`config.mk`:
```
export PLATFORM = asap7
export DESIGN_NAME = reg_file_param
export DESIGN_NICKNAME = d
export VERILOG_FILES = /design/src/rtl/reg_file_pkg.sv /design/src/rtl/reg_file_scoreboard.sv /design/src/rtl/reg_file_param.sv
export SDC_FILE = /design/constraint.sdc
export NUM_CORES = 2
export LEC_CHECK = 0
export BUFFER_PORTS_ARGS = -buffer_cell BUFx4_ASAP7_75t_R
export CAP_MARGIN = 20
export CORE_MARGIN = 2
export CORE_UTILIZATION = 55
export CORNER = WC
export DETAILED_ROUTE_END_ITERATION = 8
export GPL_TIMING_DRIVEN = 0
export PLACE_DENSITY = 0.78
export SLEW_MARGIN = 15
export SYNTH_ARGS = -nofsm -noshare
export SYNTH_HDL_FRONTEND = slang
export SYNTH_HIERARCHICAL = 1
export SYNTH_MINIMUM_KEEP_SIZE = 0
export SYNTH_SLANG_ARGS = --single-unit
```
`constraint.sdc`:
```
# times in ps, capacitances in fF
create_clock -name clk -period 3770 [get_ports clk]
set_input_delay 377 -clock clk [delete_from_list [all_inputs] [get_ports clk]]
set_output_delay 377 -clock clk [all_outputs]
set_load 3 [all_outputs]
```
`src/rtl/reg_file_pkg.sv`:
```
// Shared defaults and types for the parametrised register file.
// Optional feature macro: REG_FILE_ZERO_REG_EN (register 0 hardwired to zero).
package reg_file_pkg;

    localparam int RF_DATA_W = 32;
    localparam int RF_ADDR_W = 4;
    localparam int RF_DEPTH  = 2 ** RF_ADDR_W;

    typedef logic [RF_ADDR_W-1:0] reg_addr_t;
    typedef logic [RF_DATA_W-1:0] reg_data_t;

endpackage

```
`src/rtl/reg_file_scoreboard.sv`:
```
// Per-register busy scoreboard: issue reserves a destination, writeback
// releases it; a same-cycle reserve beats the release.
// Optional feature macro: REG_FILE_ZERO_REG_EN (register 0 never busy).
module reg_file_scoreboard
    import reg_file_pkg::*;
#(
    parameter int ADDR_W = RF_ADDR_W
) (
    input  logic                   clk,
    input  logic                   clr,
    input  logic                   wr_enable,
    input  logic [ADDR_W-1:0]      wr_address,
    input  logic                   rsv_valid,
    input  logic [ADDR_W-1:0]      rsv_address,
    input  logic [ADDR_W-1:0]      rd_addr_a,
    input  logic [ADDR_W-1:0]      rd_addr_b,
    output logic                   busy_a,
    output logic                   busy_b,
    output logic [(2**ADDR_W)-1:0] busy_vec
);

    localparam int DEPTH = 2 ** ADDR_W;

    logic [DEPTH-1:0] busy_r;
    logic [DEPTH-1:0] set_s;
    logic [DEPTH-1:0] clear_s;
    logic [DEPTH-1:0] busy_nxt_s;
    logic             hit_a_s;
    logic             hit_b_s;

    // Decode per-register set/clear strobes and form the next busy vector.
    always_comb begin
        set_s   = {DEPTH{1'b0}};
        clear_s = {DEPTH{1'b0}};
        for (int i = 0; i < DEPTH; i++) begin
            if (rsv_valid && (rsv_address == ADDR_W'(i))) begin
                set_s[i] = 1'b1;
            end else begin
                set_s[i] = 1'b0;
            end
            if (wr_enable && (wr_address == ADDR_W'(i))) begin
                clear_s[i] = 1'b1;
            end else begin
                clear_s[i] = 1'b0;
            end
        end
`ifdef REG_FILE_ZERO_REG_EN
        // The hardwired zero register has no producer to wait for.
        set_s[0]   = 1'b0;
        clear_s[0] = 1'b0;
`endif
        busy_nxt_s = set_s | (busy_r & ~clear_s);
    end

    // Busy flops: cleared asynchronously, otherwise follow set/clear.
    always_ff @(posedge clk or posedge clr) begin
        if (clr) begin
            busy_r <= {DEPTH{1'b0}};
        end else begin
            busy_r <= busy_nxt_s;
        end
    end

    // Reader lookup: a writeback this cycle satisfies the waiting reader.
    always_comb begin
        hit_a_s = wr_enable && (wr_address == rd_addr_a);
        hit_b_s = wr_enable && (wr_address == rd_addr_b);
        if (clr) begin
            busy_a = 1'b0;
            busy_b = 1'b0;
        end else begin
            busy_a = busy_r[rd_addr_a] & ~hit_a_s;
            busy_b = busy_r[rd_addr_b] & ~hit_b_s;
        end
    end

    assign busy_vec = busy_r;

endmodule

```
`src/rtl/reg_file_param.sv`:
```
// Parametrised register file: one write port, two combinational read ports
// with write-to-read bypass, plus the busy scoreboard.
// Optional feature macro: REG_FILE_ZERO_REG_EN (register 0 hardwired to zero).
module reg_file_param
    import reg_file_pkg::*;
#(
    parameter int DATA_W = RF_DATA_W,
    parameter int ADDR_W = RF_ADDR_W
) (
    input  logic                   clk,
    input  logic                   clr,
    input  logic                   wr_enable,
    input  logic [ADDR_W-1:0]      wr_address,
    input  logic [DATA_W-1:0]      bus_data_in,
    input  logic [ADDR_W-1:0]      rd_addr_a,
    output logic [DATA_W-1:0]      rd_data_a,
    input  logic [ADDR_W-1:0]      rd_addr_b,
    output logic [DATA_W-1:0]      rd_data_b,
    input  logic                   rsv_valid,
    input  logic [ADDR_W-1:0]      rsv_address,
    output logic                   busy_a,
    output logic                   busy_b,
    output logic [(2**ADDR_W)-1:0] busy_vec
);

    localparam int DEPTH = 2 ** ADDR_W;

    logic [DATA_W-1:0] mem_r [DEPTH];
    logic              wr_eff_s;

    // Effective write strobe; the zero register silently drops writes.
    always_comb begin
`ifdef REG_FILE_ZERO_REG_EN
        if (wr_address == {ADDR_W{1'b0}}) begin
            wr_eff_s = 1'b0;
        end else begin
            wr_eff_s = wr_enable;
        end
`else
        wr_eff_s = wr_enable;
`endif
    end

    // Storage array: cleared asynchronously, written on the rising edge.
    always_ff @(posedge clk or posedge clr) begin
        if (clr) begin
            for (int i = 0; i < DEPTH; i++) begin
                mem_r[i] <= {DATA_W{1'b0}};
            end
        end else if (wr_eff_s) begin
            mem_r[wr_address] <= bus_data_in;
        end else begin
            mem_r[wr_address] <= mem_r[wr_address];
        end
    end

    // Read muxes with same-cycle bypass of the incoming write data.
    always_comb begin
        rd_data_a = mem_r[rd_addr_a];
        rd_data_b = mem_r[rd_addr_b];
        if (clr) begin
            rd_data_a = {DATA_W{1'b0}};
        end else if (wr_eff_s && (wr_address == rd_addr_a)) begin
            rd_data_a = bus_data_in;
        end else begin
            rd_data_a = mem_r[rd_addr_a];
        end
        if (clr) begin
            rd_data_b = {DATA_W{1'b0}};
        end else if (wr_eff_s && (wr_address == rd_addr_b)) begin
            rd_data_b = bus_data_in;
        end else begin
            rd_data_b = mem_r[rd_addr_b];
        end
    end

    reg_file_scoreboard #(
        .ADDR_W (ADDR_W)
    ) u_scoreboard (
        .clk         (clk),
        .clr         (clr),
        .wr_enable   (wr_enable),
        .wr_address  (wr_address),
        .rsv_valid   (rsv_valid),
        .rsv_address (rsv_address),
        .rd_addr_a   (rd_addr_a),
        .rd_addr_b   (rd_addr_b),
        .busy_a      (busy_a),
        .busy_b      (busy_b),
        .busy_vec    (busy_vec)
    );

endmodule
```
==> results.toml <==
[outcome]
status = "completed"

[timing]
hold-worst-slack_ps = 106.5
clock.fmax_mhz = 707.2
tightest_slew_ps = 167.5
grt_setup_unrepaired = "false"
clock_skew_ps = 13.55
finalCritPeriodShare = 0.3751
maxSlewHeadroom = 0.4766
post-route-min-period_ps = 1414
drv_slew = 0
fin_ws_ps = 2356
setup_viol = 0
final-hold-violation-count = 0
setup_tns_ps = 0

[setup_path]
crit_type = "in -> out"
cp_slowest_cell = "OA211x2"
startpoint_type = "input port"
cp_max_fo = 59
worstPathCellList = "BUFx4 > BUFx2 > INVx1 > BUFx8 > BUFx24 > BUFx24 > BUFx24 > OA211x2 > BUFx2 > BUFx4"
end_kind = "output port"
reg2reg_slack_ps = 3341
cp_slowest_stage_delay_ps = 93
required_ps = 3393
critPathMostFrequentCell = "BUFx24"
worstPathArrival_ps = 1037

[die]
dieArea_um2 = 1425
die_h_um = 37.75
start_util = 0.5553
die_w_um = 37.75
io_pins = 134
core_area_um2 = 1128
row_count = 124

[layout]
layout.cells.non_filler = 6036
final_net_count = 5752
drive_above_1_share = 0.4098
area_delta_synth_final_pct = 10.29
diodes = 0
final_cell_mix = "AND2x2, INVx1, DFFASRHQNx1, TIEHIx1, NAND2x1"
mostFrequentLayoutCell = "AND2x2"

[route]
first_iter_violations = 2262
postRouteWirelength_mm = 26.34
first_pass_iters = 6
dr_total_vias = 58870
viasPerCell = 9.753
postRouteAntennaNets = 0
drc = 0
wire_per_inst_um = 4.364

[clock_network]
clkLatencyLatePin_ps = 145
numCtsBuffers = 35
post_cts.repair.setup_buffers = 0
cts_sinks = 528
clk_pin_slew_ps = 21
cts_hold_buf = 0
cts-root-buf = "BUFx8"
cts_resized = 0
htreeDepth = 2
clock_path_buffers = 3
cts_tree = "built"

[logic_synthesis]
synth_cell_types = 32
synthCells = 4995
avgSynthCellArea_um2 = 0.1254
syn_area_um2 = 626.4
ys_warn_count = 33
synth-seq-area-share = 0.3195
ys_ff_latch = 528

[global_route]
grt_first_pass_wirelength_mm = 34.69
grt_max_degree = 63
grt_usage = 0.2101
grt-ovfl-total = 0
grt_pass1_vias = 48450

[placement]
dp_hpwl_mm = 18.54
dpl.cell_count = 5972
place_congestion = 0.7345
portBuffers = 131
place_ws_ps = 2408

[job]
cap_violations = 0

[pwr]
p_per_area_nw_per_um2 = 705.2
worst_ir_drop_vdd_v = 0.0003136
power.leakage_nw = 7003
total_power_mw = 0.4872

[worst_hold_path]
hold_path_class = "reg -> reg"
[per-stage QoR]
stage	area, um2	util
final	690.8	0.6124
after global routing	690.8	0.6124
after CTS	690.6	0.6122
after detailed placement	675.9	0.5991
after global placement	671.9	0.5955
after floorplan	649.4	-
[area by class of cell]
type / instances / area [um2]
tap: 311 / 9.069
timing repair buffer: 142 / 17.54
clock inverter: 3 / 0.2333
tie: 528 / 23.09
clock buffer: 59 / 14.48
multi-input combinational: 3331 / 355.7
fill: 6169 / 437.3
sequential: 528 / 200.2
buffer: 545 / 44.78
inverter: 589 / 25.78
[report_power, final]
part | internal, mW | switching [mW]
sequential | 0.147 | 0.0302
clock | 0.0622 | 0.0504
combinational | 0.0965 | 0.0936
[cell usage after synthesis]
master       count  area, um2
AO32x1          13      1.516
NOR3x1           1     0.1604
AOI21x1          3     0.3499
AO221x1         96      14.00
AO22x2         320      46.66
AND5x2           2     0.5832
INVx1          588      25.72
BUFx3           29      2.537
DFFASRHQNx1    528      200.2
BUFx6f          49      7.144
AND2x2         626      54.76
XOR2x2          15      2.406
OR5x1            2     0.2333
OR4x1           38      3.878
BUFx4f          13      1.516
OAI21x1         32      3.732
NAND2x1        521      45.58
INVx2            1    0.05832
OR3x1           79      6.911
BUFx12f          2     0.5249
AO22x1         220      28.87
OA33x2           2     0.2916
OA21x2         197      20.11
NOR2x1          74      6.474
AO21x1         389      34.03
OR2x2            1    0.08748
AOI221x1        96      19.60
TIEHIx1          2    0.08748
OA211x2        432      50.39
BUFx2          452      32.95
AND3x1         171      14.96
XNOR2x2          1     0.1604
[critical path, delay by kind of cell]
family          cells  cell delay [ps]
buf+inv             9              507
compound gates      1               93
[worst paths after layout]
path,start,depth (start not counted),end
max,clr,10,rd_data_b[22]
min,u_scoreboard/busy_vec[2]$_DFF_PP0_,2,u_scoreboard/busy_vec[2]$_DFF_PP0_
max reg2reg,mem_r[37]$_DFFE_PP0P_,6,mem_r[69]$_DFFE_PP0P_
min reg2reg,u_scoreboard/busy_vec[2]$_DFF_PP0_,2,u_scoreboard/busy_vec[2]$_DFF_PP0_
max in group asynchronous,clr,8,mem_r[22]$_DFFE_PP0P_
min in group asynchronous,clr,2,u_scoreboard/busy_vec[3]$_DFF_PP0_
[kinds of logic after synthesis]
logic type	count (synthesis)	synth area share
AOI/OAI and AO/OA	1800	0.3505
xor gates and xnor gates	16	0.004096
buffers and inverters	1134	0.1125
DFF	528	0.3195
other	2	0.0001397
and+or+nand+nor	1515	0.2133
[per-layer routing]
layer	global-route usage	routed length (um)
M3	0.3881	11330
M4	0.1567	6507
M6	0.007909	346
M5	0.08721	1909
M2	0.4027	6155
M7	0.006262	94
[state kept, by name (all words and copies together) (netlist names)]
signal / cells
mem_r: 512
u_scoreboard/busy_vec: 16
Power figures use the tool's default switching activity.
